$ cat config.mk
export PLATFORM = asap7
export DESIGN_NAME = svc_rv_mem_arb_flat
export DESIGN_NICKNAME = d
export VERILOG_FILES = /design/src/rtl/svc_rv_mem_arb_pkg.sv /design/src/rtl/svc_rv_mem_arb_if.sv /design/src/rtl/svc_rv_mem_arb_tagq.sv /design/src/rtl/svc_rv_mem_arb.sv /design/src/flat_wrapper.sv
export SDC_FILE = /design/constraint.sdc
export NUM_CORES = 1
export LEC_CHECK = 0
export BUFFER_PORTS_ARGS = -buffer_cell BUFx3_ASAP7_75t_R
export CAP_MARGIN = 5
export CORE_MARGIN = 1.5
export CORE_UTILIZATION = 35
export CORNER = WC
export CTS_BUF_LIST = BUFx2_ASAP7_75t_R BUFx4_ASAP7_75t_R BUFx8_ASAP7_75t_R
export DETAILED_ROUTE_END_ITERATION = 10
export PLACE_DENSITY = 0.89
export SETUP_SLACK_MARGIN = 50.0
export SLEW_MARGIN = 15
export SYNTH_ARGS = -nofsm -noshare
export SYNTH_HDL_FRONTEND = slang
export SYNTH_SLANG_ARGS = --single-unit
$ cat constraint.sdc
# times in ps, capacitances in fF
create_clock -name clock -period 460 [get_ports clock]
set_input_delay 46 -clock clock [delete_from_list [all_inputs] [get_ports clock]]
set_output_delay 46 -clock clock [all_outputs]
set_load 2 [all_outputs]
$ cat src/rtl/svc_rv_mem_arb_pkg.sv
// Shared types for the svc_rv memory arbiter: request owner and in-flight read tag.
package svc_rv_mem_arb_pkg;

  localparam int MAX_MEM_LATENCY = 4;
  localparam int STARVE_W        = 4;

  typedef enum logic {
    OWNER_I = 1'b0,
    OWNER_D = 1'b1
  } owner_t;

  typedef struct packed {
    logic   valid;
    owner_t owner;
  } tag_t;

  localparam tag_t TAG_IDLE = '{valid: 1'b0, owner: OWNER_I};

endpackage

$ cat src/rtl/svc_rv_mem_arb_if.sv
// Bundle of imem, dmem and unified-memory signals around the arbiter.
// Handshake: a request transfers in the cycle where req && gnt; gnt is combinational,
// and a requester holds req plus its payload stable until it sees gnt.
interface svc_rv_mem_arb_if #(
  parameter int XLEN = 32,
  parameter int AW   = 32
);
  localparam int SW = XLEN / 8;

  logic            i_req;
  logic [AW-1:0]   i_addr;
  logic            i_gnt;
  logic            i_rvalid;
  logic [XLEN-1:0] i_rdata;

  logic            d_req;
  logic            d_we;
  logic [AW-1:0]   d_addr;
  logic [XLEN-1:0] d_wdata;
  logic [SW-1:0]   d_wstrb;
  logic            d_gnt;
  logic            d_rvalid;
  logic [XLEN-1:0] d_rdata;

  logic            m_ren;
  logic            m_we;
  logic [AW-1:0]   m_addr;
  logic [XLEN-1:0] m_wdata;
  logic [SW-1:0]   m_wstrb;
  logic [XLEN-1:0] m_rdata;

  // Core ports and the memory model together form the outside world of the arbiter.
  modport master (
    output i_req, i_addr,
    input  i_gnt, i_rvalid, i_rdata,
    output d_req, d_we, d_addr, d_wdata, d_wstrb,
    input  d_gnt, d_rvalid, d_rdata,
    input  m_ren, m_we, m_addr, m_wdata, m_wstrb,
    output m_rdata
  );

  modport slave (
    input  i_req, i_addr,
    output i_gnt, i_rvalid, i_rdata,
    input  d_req, d_we, d_addr, d_wdata, d_wstrb,
    output d_gnt, d_rvalid, d_rdata,
    output m_ren, m_we, m_addr, m_wdata, m_wstrb,
    input  m_rdata
  );

endinterface

$ cat src/rtl/svc_rv_mem_arb_tagq.sv
// Fixed-depth shift register of read tags; the head lines up with memory read data.
module svc_rv_mem_arb_tagq
  import svc_rv_mem_arb_pkg::*;
#(
  parameter int MEM_LATENCY = 1
) (
  input  logic clock,
  input  logic reset,
  input  tag_t push,
  output tag_t head
);

  if (MEM_LATENCY < 1 || MEM_LATENCY > MAX_MEM_LATENCY) begin : g_bad_latency
    $error("svc_rv_mem_arb_tagq: MEM_LATENCY out of range 1..4");
  end

  tag_t stage_q [MEM_LATENCY];

  always_ff @(posedge clock) begin
    if (reset) begin
      for (int s = 0; s < MEM_LATENCY; s++) stage_q[s] <= TAG_IDLE;
    end else begin
      stage_q[0] <= push;
      for (int s = 1; s < MEM_LATENCY; s++) stage_q[s] <= stage_q[s-1];
    end
  end

  assign head = stage_q[MEM_LATENCY-1];

endmodule

$ cat src/rtl/svc_rv_mem_arb.sv
// Shares one single-port memory between svc_rv imem (read-only) and dmem (read/write).
// Optional imem anti-starvation counter enabled by defining SVC_RV_MEM_ARB_STARVE_EN.
module svc_rv_mem_arb
  import svc_rv_mem_arb_pkg::*;
#(
  parameter int XLEN         = 32,
  parameter int AW           = 32,
  parameter int MEM_LATENCY  = 1,
  parameter int STARVE_LIMIT = 4
) (
  input logic             clock,
  input logic             reset,
  svc_rv_mem_arb_if.slave bus
);

  if (STARVE_LIMIT < 1 || STARVE_LIMIT > 15) begin : g_bad_starve
    $error("svc_rv_mem_arb: STARVE_LIMIT out of range 1..15");
  end

  logic            i_win;
  logic            d_win;
  logic            starve_hit;
  logic            ren_mux;
  logic            we_mux;
  logic [AW-1:0]   addr_mux;
  logic [XLEN-1:0] wdata_mux;
  logic [XLEN/8-1:0] wstrb_mux;
  tag_t            push_tag;
  tag_t            head_tag;

`ifdef SVC_RV_MEM_ARB_STARVE_EN
  logic [STARVE_W-1:0] starve_q;

  // Counts dmem wins while imem is waiting; reaching the limit hands one cycle to imem.
  assign starve_hit = bus.i_req && (starve_q == STARVE_W'(STARVE_LIMIT));

  always_ff @(posedge clock) begin
    if (reset) begin
      starve_q <= '0;
    end else if (!bus.i_req || i_win) begin
      starve_q <= '0;
    end else if (d_win) begin
      starve_q <= starve_q + 1'b1;
    end
  end
`else
  assign starve_hit = 1'b0;
`endif

  always_comb begin
    d_win = 1'b0;
    i_win = 1'b0;
    if (!reset) begin
      if (bus.d_req && !starve_hit) d_win = 1'b1;
      else if (bus.i_req)           i_win = 1'b1;
    end
  end

  assign bus.i_gnt = i_win;
  assign bus.d_gnt = d_win;

  always_comb begin
    ren_mux   = 1'b0;
    we_mux    = 1'b0;
    addr_mux  = '0;
    wdata_mux = '0;
    wstrb_mux = '0;
    if (d_win) begin
      ren_mux   = !bus.d_we;
      we_mux    = bus.d_we;
      addr_mux  = bus.d_addr;
      wdata_mux = bus.d_wdata;
      wstrb_mux = bus.d_we ? bus.d_wstrb : '0;
    end else if (i_win) begin
      ren_mux  = 1'b1;
      addr_mux = bus.i_addr;
    end
  end

  assign bus.m_ren   = ren_mux;
  assign bus.m_we    = we_mux;
  assign bus.m_addr  = addr_mux;
  assign bus.m_wdata = wdata_mux;
  assign bus.m_wstrb = wstrb_mux;

  // Writes and idle cycles push an invalid tag so the head stays aligned with m_rdata.
  assign push_tag = '{valid: ren_mux, owner: (d_win ? OWNER_D : OWNER_I)};

  svc_rv_mem_arb_tagq #(
    .MEM_LATENCY(MEM_LATENCY)
  ) u_tagq (
    .clock(clock),
    .reset(reset),
    .push (push_tag),
    .head (head_tag)
  );

  always_comb begin
    bus.i_rvalid = 1'b0;
    bus.i_rdata  = '0;
    bus.d_rvalid = 1'b0;
    bus.d_rdata  = '0;
    if (!reset && head_tag.valid) begin
      if (head_tag.owner == OWNER_D) begin
        bus.d_rvalid = 1'b1;
        bus.d_rdata  = bus.m_rdata;
      end else begin
        bus.i_rvalid = 1'b1;
        bus.i_rdata  = bus.m_rdata;
      end
    end
  end

`ifdef FORMAL
  a_i_stable: assert property (@(posedge clock) disable iff (reset)
    (bus.i_req && !bus.i_gnt) |=> (bus.i_req && $stable(bus.i_addr)));
  a_d_stable: assert property (@(posedge clock) disable iff (reset)
    (bus.d_req && !bus.d_gnt) |=> (bus.d_req && $stable(bus.d_we) && $stable(bus.d_addr)
                                   && $stable(bus.d_wdata) && $stable(bus.d_wstrb)));
`endif

endmodule
$ cat src/flat_wrapper.sv
// flat-port wrapper written by rule: the top's interface ports become plain ports
module svc_rv_mem_arb_flat import svc_rv_mem_arb_pkg::*;
#(
  parameter int XLEN         = 32,
  parameter int AW           = 32,
  parameter int MEM_LATENCY  = 1,
  parameter int STARVE_LIMIT = 4
)
  (clock, reset, bus_i_req, bus_i_addr, bus_i_gnt, bus_i_rvalid, bus_i_rdata, bus_d_req, bus_d_we, bus_d_addr, bus_d_wdata, bus_d_wstrb, bus_d_gnt, bus_d_rvalid, bus_d_rdata, bus_m_ren, bus_m_we, bus_m_addr, bus_m_wdata, bus_m_wstrb, bus_m_rdata);
  svc_rv_mem_arb_if #(.XLEN(XLEN), .AW(AW)) bus_i ();
  input logic clock;
  input logic reset;
  input wire logic [$bits(bus_i.i_req)-1:0] bus_i_req;
  input wire logic [$bits(bus_i.i_addr)-1:0] bus_i_addr;
  output wire logic [$bits(bus_i.i_gnt)-1:0] bus_i_gnt;
  output wire logic [$bits(bus_i.i_rvalid)-1:0] bus_i_rvalid;
  output wire logic [$bits(bus_i.i_rdata)-1:0] bus_i_rdata;
  input wire logic [$bits(bus_i.d_req)-1:0] bus_d_req;
  input wire logic [$bits(bus_i.d_we)-1:0] bus_d_we;
  input wire logic [$bits(bus_i.d_addr)-1:0] bus_d_addr;
  input wire logic [$bits(bus_i.d_wdata)-1:0] bus_d_wdata;
  input wire logic [$bits(bus_i.d_wstrb)-1:0] bus_d_wstrb;
  output wire logic [$bits(bus_i.d_gnt)-1:0] bus_d_gnt;
  output wire logic [$bits(bus_i.d_rvalid)-1:0] bus_d_rvalid;
  output wire logic [$bits(bus_i.d_rdata)-1:0] bus_d_rdata;
  output wire logic [$bits(bus_i.m_ren)-1:0] bus_m_ren;
  output wire logic [$bits(bus_i.m_we)-1:0] bus_m_we;
  output wire logic [$bits(bus_i.m_addr)-1:0] bus_m_addr;
  output wire logic [$bits(bus_i.m_wdata)-1:0] bus_m_wdata;
  output wire logic [$bits(bus_i.m_wstrb)-1:0] bus_m_wstrb;
  input wire logic [$bits(bus_i.m_rdata)-1:0] bus_m_rdata;
  assign bus_i.i_req = bus_i_req;
  assign bus_i.i_addr = bus_i_addr;
  assign bus_i_gnt = bus_i.i_gnt;
  assign bus_i_rvalid = bus_i.i_rvalid;
  assign bus_i_rdata = bus_i.i_rdata;
  assign bus_i.d_req = bus_d_req;
  assign bus_i.d_we = bus_d_we;
  assign bus_i.d_addr = bus_d_addr;
  assign bus_i.d_wdata = bus_d_wdata;
  assign bus_i.d_wstrb = bus_d_wstrb;
  assign bus_d_gnt = bus_i.d_gnt;
  assign bus_d_rvalid = bus_i.d_rvalid;
  assign bus_d_rdata = bus_i.d_rdata;
  assign bus_m_ren = bus_i.m_ren;
  assign bus_m_we = bus_i.m_we;
  assign bus_m_addr = bus_i.m_addr;
  assign bus_m_wdata = bus_i.m_wdata;
  assign bus_m_wstrb = bus_i.m_wstrb;
  assign bus_i.m_rdata = bus_m_rdata;
  svc_rv_mem_arb #(.XLEN(XLEN), .AW(AW), .MEM_LATENCY(MEM_LATENCY), .STARVE_LIMIT(STARVE_LIMIT)) u_core (.clock(clock), .reset(reset), .bus(bus_i));
endmodule
==> flow_summary.yaml, run 1 <==
layout:
  largestRegisters: "u_core.u_tagq.stage_q (2)"
  area_growth_syn_to_layout_pct: 89.88
  postLayoutCellArea_um2: 43.77
  largest_register_ffs: 2
  design.final.nets: 605
  max_flop_register: "u_core.u_tagq.stage_q"
  fillers: 381
  antenna-diode-count: 0
  drive_above_1_share: 0.7039
  final-instance-count-excl-fill: 524
status:
  status: "finished, final reports clean"
setup_path:
  cp_capture_type: "output pin"
  critPathKind: "reg -> out"
  path_max_fanout: 32
  critPathArrivalTime_ps: 353
  crit_path_top_delay_cell: "AND2x2_ASAP7_75t_R"
  worst_setup_path_start_kind: "flip-flop"
  worst-endpoint-required_ps: 414
  crit_family: "simple AND/OR/NAND/NOR gates"
  crit_path_max_incr_delay_ps: 93
  timing.critical_path.buf_inv: 2
  crit_chain: "INVx1 -> AND2x2 -> AND3x1 -> BUFx3"
timing:
  slew_headroom: 0.4781
  finalCritPeriodShare: 0.8677
  worst-slew-pin-transition_ps: 167.0
  post_layout_min_period_ps: 399.1
  maxSlewViolCount: 0
  sum_of_negative_setup_slack_ps: 0
  final_setup_violation_count: 0
  timing_hold_violations_final: 0
  layout_setup_ws_ps: 60.87
  grt_setup_unrepaired: "false"
  max_clock_freq_mhz: 2505
power:
  combPwrFrac: 0.845
  power.switching_fraction: 0.3681
  clock_power_share: 0.096
  switchingPower_mw: 0.02834
  pwr_density_cell_nw_per_um2: 1759
  fraction_of_power_consumed_by_sequential_logic: 0.059
  power.ir.vdd_worst_mv: 0.5552
  total_leakage_power_nw: 810.8
  power_report.internal_total_mw: 0.04784
min_path:
  min_delay_worst_endpoint: "u_core.u_tagq.stage_q[0][1]"
  min_path_cells: 3
  hold_start: "bus_d_we"
  hp-class: "in -> reg"
synthesis:
  postSynthCellCount: 249
  avgSynthCellArea_um2: 0.09257
  synthXorXnorAreaFrac: 0
  ranking_of_synthesized_cells_by_area: "AND3x1_ASAP7_75t_R 38%, BUFx3_ASAP7_75t_R 17%, AO32x1_ASAP7_75t_R 16%, AND2x2_ASAP7_75t_R 15%, BUFx2_ASAP7_75t_R 5.7%"
  yosys_warnings: 1
  post_synth_and_or_nand_nor_area_fraction: 0.5414
  yosys.area.top_type_share: 0.3757
  yosysMostFrequentCell: "AND3x1_ASAP7_75t_R"
  postSynthNetCount: 386
  synth-compound-area-share: 0.1708
  flops_latches_synth: 2
  synth.cell_area_um2: 23.05
  post_synth_num_cell_types: 14
  synth_comb_area_leader: "simple AND/OR/NAND/NOR gates"
  post_synth_fa_ha_maj_area_fraction: 0
  synthDominantAreaCellType: "AND3x1_ASAP7_75t_R"
  seq_area_frac_synth: 0.02530
  synth-async-reset-ratio: 0
  dominantRegCellSynth: "DFFHQNx1_ASAP7_75t_R"
  synth.top_cells.by_count: "99 x AND3x1_ASAP7_75t_R, 45 x BUFx3_ASAP7_75t_R, 39 x AND2x2_ASAP7_75t_R"
die:
  die_width_um: 11.12
  io_pins: 275
  die_h_um: 11.12
  fp.dieArea_um2: 123.5
  floorplan.initialDensity: 0.3634
  rows: 29
  design.core.area_um2: 63.42
cts:
  path_clk_slew_ps: 11
  numCtsBuffers: 3
  tritoncts: "built"
  cts.path.max_buffers: 2
  cts-hold-fix-buffers: 0
  cts_setup_buffers: 0
  numClockSinks: 2
  clk_root_buffer_cell: "BUFx2_ASAP7_75t_R"
  cts.repair.resized: 0
  htree_num_levels: 1
placed_design:
  io_buffers: 274
  detailedPlacementHpwl_um: 1060
  post-place-cells: 521
  dp_worst_setup_slack_ps: 112.6
  place_congestion: 0.6138
  postPlaceCellArea_um2: 43.55
drt:
  initialDrtViolationCount: 159
  drt-vias-per-instance: 6.414
  postRouteWirelength_um: 1218
  antenna_violating_nets_left: 0
  detail_route.drc_violations: 0
  detail_route.wl_per_cell_um: 2.324
  route.vias.total: 3361
  drt-pass1-iter-count: 4
grt:
  grt_start_max_net_pins: 49
  globalRouteOverflowTotal: 0
  grt_most_used_layer: "M3"
  grt_usage: 0.1113
  globalRoutem2Util: 0.1768
  global_route_m3_utilization: 0.1982
  grt_first_pass_wirelength_um: 1752
  vias_in_the_first_global_route: 3267
  grt_use_m4: 0.1019
job:
  maxCapViolCount: 0
==> power groups by stage <==
stage / Clock [mW] / Combinational (mW) / Sequential [mW]
after floorplan: 0 / 0.0354 / 0.00458
after global placement: 0 / 0.0644 / 0.00459
after detailed placement: 0 / 0.0652 / 0.00460
after CTS: 0.00760 / 0.0654 / 0.00454
after global routing: 0.00798 / 0.0677 / 0.00455
final: 0.00738 / 0.0651 / 0.00454
==> cell type report <==
cell class / count / area (um^2) / share of cell area
Clock buffer: 3 / 0.2187 / 0.004997
Inverter: 4 / 0.2333 / 0.005330
Multi-Input combinational cell: 176 / 16.42 / 0.3751
Sequential cell: 2 / 0.5832 / 0.01332
Tap cell: 58 / 1.691 / 0.03864
Timing Repair Buffer: 281 / 24.63 / 0.5626
==> per-layer routing <==
metal | part of all wire | wire, um | vias up
M6 | 0 | 0 | 0
M1 | - | - | 1308
M7 | 0 | 0 | -
M5 | 0.13 | 154 | 2
M3 | 0.41 | 497 | 348
M4 | 0.19 | 231 | 152
M2 | 0.27 | 334 | 1551
==> metrics by stage <==
stage	util	power, mW	hold slack, ps
finish	0.6901	0.07699	52.63
global route	0.6901	0.08020	53.25
CTS	0.6901	0.07750	52.07
detailed placement	0.6867	0.06981	104.1
global placement	0.6867	0.06901	102.9
floorplan	-	0.03999	76.06
==> cell families after synthesis <==
kind of cell | count (synthesis)
DFF | 2
AOI/OAI and AO/OA | 34
buffers and inverters | 71
and+or+nand+nor | 142
==> worst max-delay path by stage <==
stage                                startpoint               to  slack, ps  cells after the start
floorplan           u_core.u_tagq.stage_q[0][1]  bus_i_rdata[10]        174                      4
global placement                          reset  bus_i_rdata[30]        118                      5
detailed placement                        reset  bus_m_wdata[31]        113                      5
CTS                 u_core.u_tagq.stage_q[0][1]   bus_i_rdata[7]         63                      4
global route        u_core.u_tagq.stage_q[0][1]   bus_i_rdata[6]         50                      4
finish              u_core.u_tagq.stage_q[0][1]   bus_i_rdata[6]         61                      4
==> tightest hold or removal path, delay by kind of cell <==
family / cells / cell delay (ps)
AO/OA/AOI/OAI: 1 / 36
AND/OR/NAND/NOR: 1 / 16
buffers and inverters: 1 / 20
==> placed cells by master (no fill, tap or decap) <==
cell type,instances
BUFx3_ASAP7_75t_R,276
AND3x1_ASAP7_75t_R,99
AND2x2_ASAP7_75t_R,39
AO32x1_ASAP7_75t_R,32
BUFx2_ASAP7_75t_R,6
INVx1_ASAP7_75t_R,2
NOR2x1_ASAP7_75t_R,2
OA21x2_ASAP7_75t_R,2
DFFHQNx1_ASAP7_75t_R,2
INVx4_ASAP7_75t_R,1
INVx2_ASAP7_75t_R,1
AND2x4_ASAP7_75t_R,1
OR3x1_ASAP7_75t_R,1
BUFx6f_ASAP7_75t_R,1
BUFx5_ASAP7_75t_R,1
Power figures use the tool's default switching activity.
==> inputs of run 2 (changes only) <==
==> constraint.sdc (replaced) <==
# times in ps, capacitances in fF
create_clock -name clock -period 460 [get_ports clock]
set_input_delay 23 -clock clock [delete_from_list [all_inputs] [get_ports clock]]
set_output_delay 23 -clock clock [all_outputs]
set_load 2 [all_outputs]
==> run 2 against run 1 <==
  * Maximum frequency is 7.3% higher
  * Sequential power about the same
  * Via count is essentially flat
  * Power down 0.39%
  * Combinational power is essentially flat
==> flow_summary.yaml, run 2 (synthesis results as in run 1) <==
grt:
  grt_usage: 0.1107
  vias_in_the_first_global_route: 3280
  globalRouteOverflowTotal: 0
  grt_start_max_net_pins: 57
  grt_first_pass_wirelength_um: 1736
drt:
  postRouteWirelength_um: 1210
  drt-vias-per-instance: 6.416
  m3WireLength_um: 476
  initialDrtViolationCount: 160
  m4RoutedLength_um: 238
  route.vias.total: 3362
  m2Wirelength_um: 331
  detail_route.wl_per_cell_um: 2.309
  detail_route.drc_violations: 0
  drt-pass1-iter-count: 4
  antenna_violating_nets_left: 0
layout:
  final_cell_mix: "276 x BUFx3_ASAP7_75t_R, 99 x AND3x1_ASAP7_75t_R, 39 x AND2x2_ASAP7_75t_R"
  antenna-diode-count: 0
  fillers: 385
  max_flop_register: "u_core.u_tagq.stage_q"
  design.final.nets: 605
  area_growth_syn_to_layout_pct: 89.56
  largestRegisters: "u_core.u_tagq.stage_q (2)"
  postLayoutCellArea_um2: 43.70
  largest_register_ffs: 2
  most_common_cell_after_layout_fill_and_taps_aside: "BUFx3_ASAP7_75t_R"
  drive_above_1_share: 0.7039
cts:
  numClockSinks: 2
  clk_root_buffer_cell: "BUFx2_ASAP7_75t_R"
  path_clk_slew_ps: 11
  cts.repair.resized: 0
  cts_setup_buffers: 0
  htree_num_levels: 1
  cts-hold-fix-buffers: 0
  numCtsBuffers: 3
  tritoncts: "built"
  cts.path.max_buffers: 2
timing:
  final_setup_violation_count: 0
  post_layout_min_period_ps: 371.9
  sum_of_negative_setup_slack_ps: 0
  grt_setup_unrepaired: "false"
  maxSlewViolCount: 0
  worst-slew-pin-transition_ps: 165.8
  max_clock_freq_mhz: 2689
  slew_headroom: 0.4817
  timing_hold_violations_final: 0
  finalCritPeriodShare: 0.8084
power:
  power.ir.vdd_worst_mv: 0.5579
  pwr_density_cell_nw_per_um2: 1755
  total_leakage_power_nw: 808.9
setup_path:
  crit_path_max_incr_delay_ps: 97
  crit_chain: "INVx1 -> AND2x2 -> AND3x1 -> BUFx3"
  crit_family: "simple AND/OR/NAND/NOR gates"
  timing.critical_path.buf_inv: 2
  worst_setup_path_start_kind: "flip-flop"
  critPathKind: "reg -> out"
  cp_capture_type: "output pin"
  path_max_fanout: 32
  crit_path_top_delay_cell: "AND2x2_ASAP7_75t_R"
  worst-endpoint-required_ps: 437
  critPathArrivalTime_ps: 349
die:
  rows: 29
  die_h_um: 11.12
  die_width_um: 11.12
  fp.dieArea_um2: 123.5
  floorplan.initialDensity: 0.3634
  design.core.area_um2: 63.42
  io_pins: 275
placed_design:
  postPlaceCellArea_um2: 43.48
  detailedPlacementHpwl_um: 1062
  place_congestion: 0.6058
  io_buffers: 274
job:
  maxCapViolCount: 0
min_path:
  hp-class: "in -> reg"
status:
  status: "finished, final reports clean"
## run 2: layer usage
metal  up-vias  global-route usage  part of all wire
M7           -                   0                 0
M6           0                   0                 0
M5           0             0.07948              0.14
M4         147              0.1094              0.20
M3         359              0.1942              0.39
M2        1548              0.1705              0.27
M1        1308                   -                 -
## run 2: worst min-delay path: stages
cell,delay [ps]
BUFx3_ASAP7_75t_R,20
NOR2x1_ASAP7_75t_R,17
OA21x2_ASAP7_75t_R,36
## run 2: layout make-up
cell class,count,area [um^2],share of cell area
well taps,58,1.691,0.03871
flip-flops and latches,2,0.5832,0.01335
inverters,4,0.2333,0.005339
repair buffers,281,24.55,0.5619
clock buffers,3,0.2187,0.005005
multi-input cells,176,16.42,0.3757
## run 2: report_power, final
| part | total [mW] | leakage (nW) | internal, mW | switching (mW) |
|---|---|---|---|---|
| logic | 0.0649 | 800 | 0.0384 | 0.0258 |
| clock network | 0.00720 | 2.83 | 0.00506 | 0.00214 |
| registers | 0.00454 | 5.72 | 0.00430 | 0.000239 |
## run 2: final timing paths
| path | cells past startpoint | startpoint | slack [ps] | end |
|---|---|---|---|---|
| worst min-delay path | 3 | bus_d_we | 32 | u_core.u_tagq.stage_q[0][1] |
| worst max-delay path | 4 | u_core.u_tagq.stage_q[0][1] | 88 | bus_i_rdata[6] |
## run 2: through the flow
stage	hold slack, ps	instances	utilization	power (mW)	setup WS, ps
after detailed placement	83.71	521	0.6855	0.06966	126.3
after global routing	32.66	524	0.6890	0.07992	70.61
after CTS	31.87	524	0.6890	0.07709	89.39
after global placement	81.42	521	0.6855	0.06886	136.5
after floorplan	53.06	249	-	0.03999	196.9
final	31.81	524	0.6890	0.07669	88.13
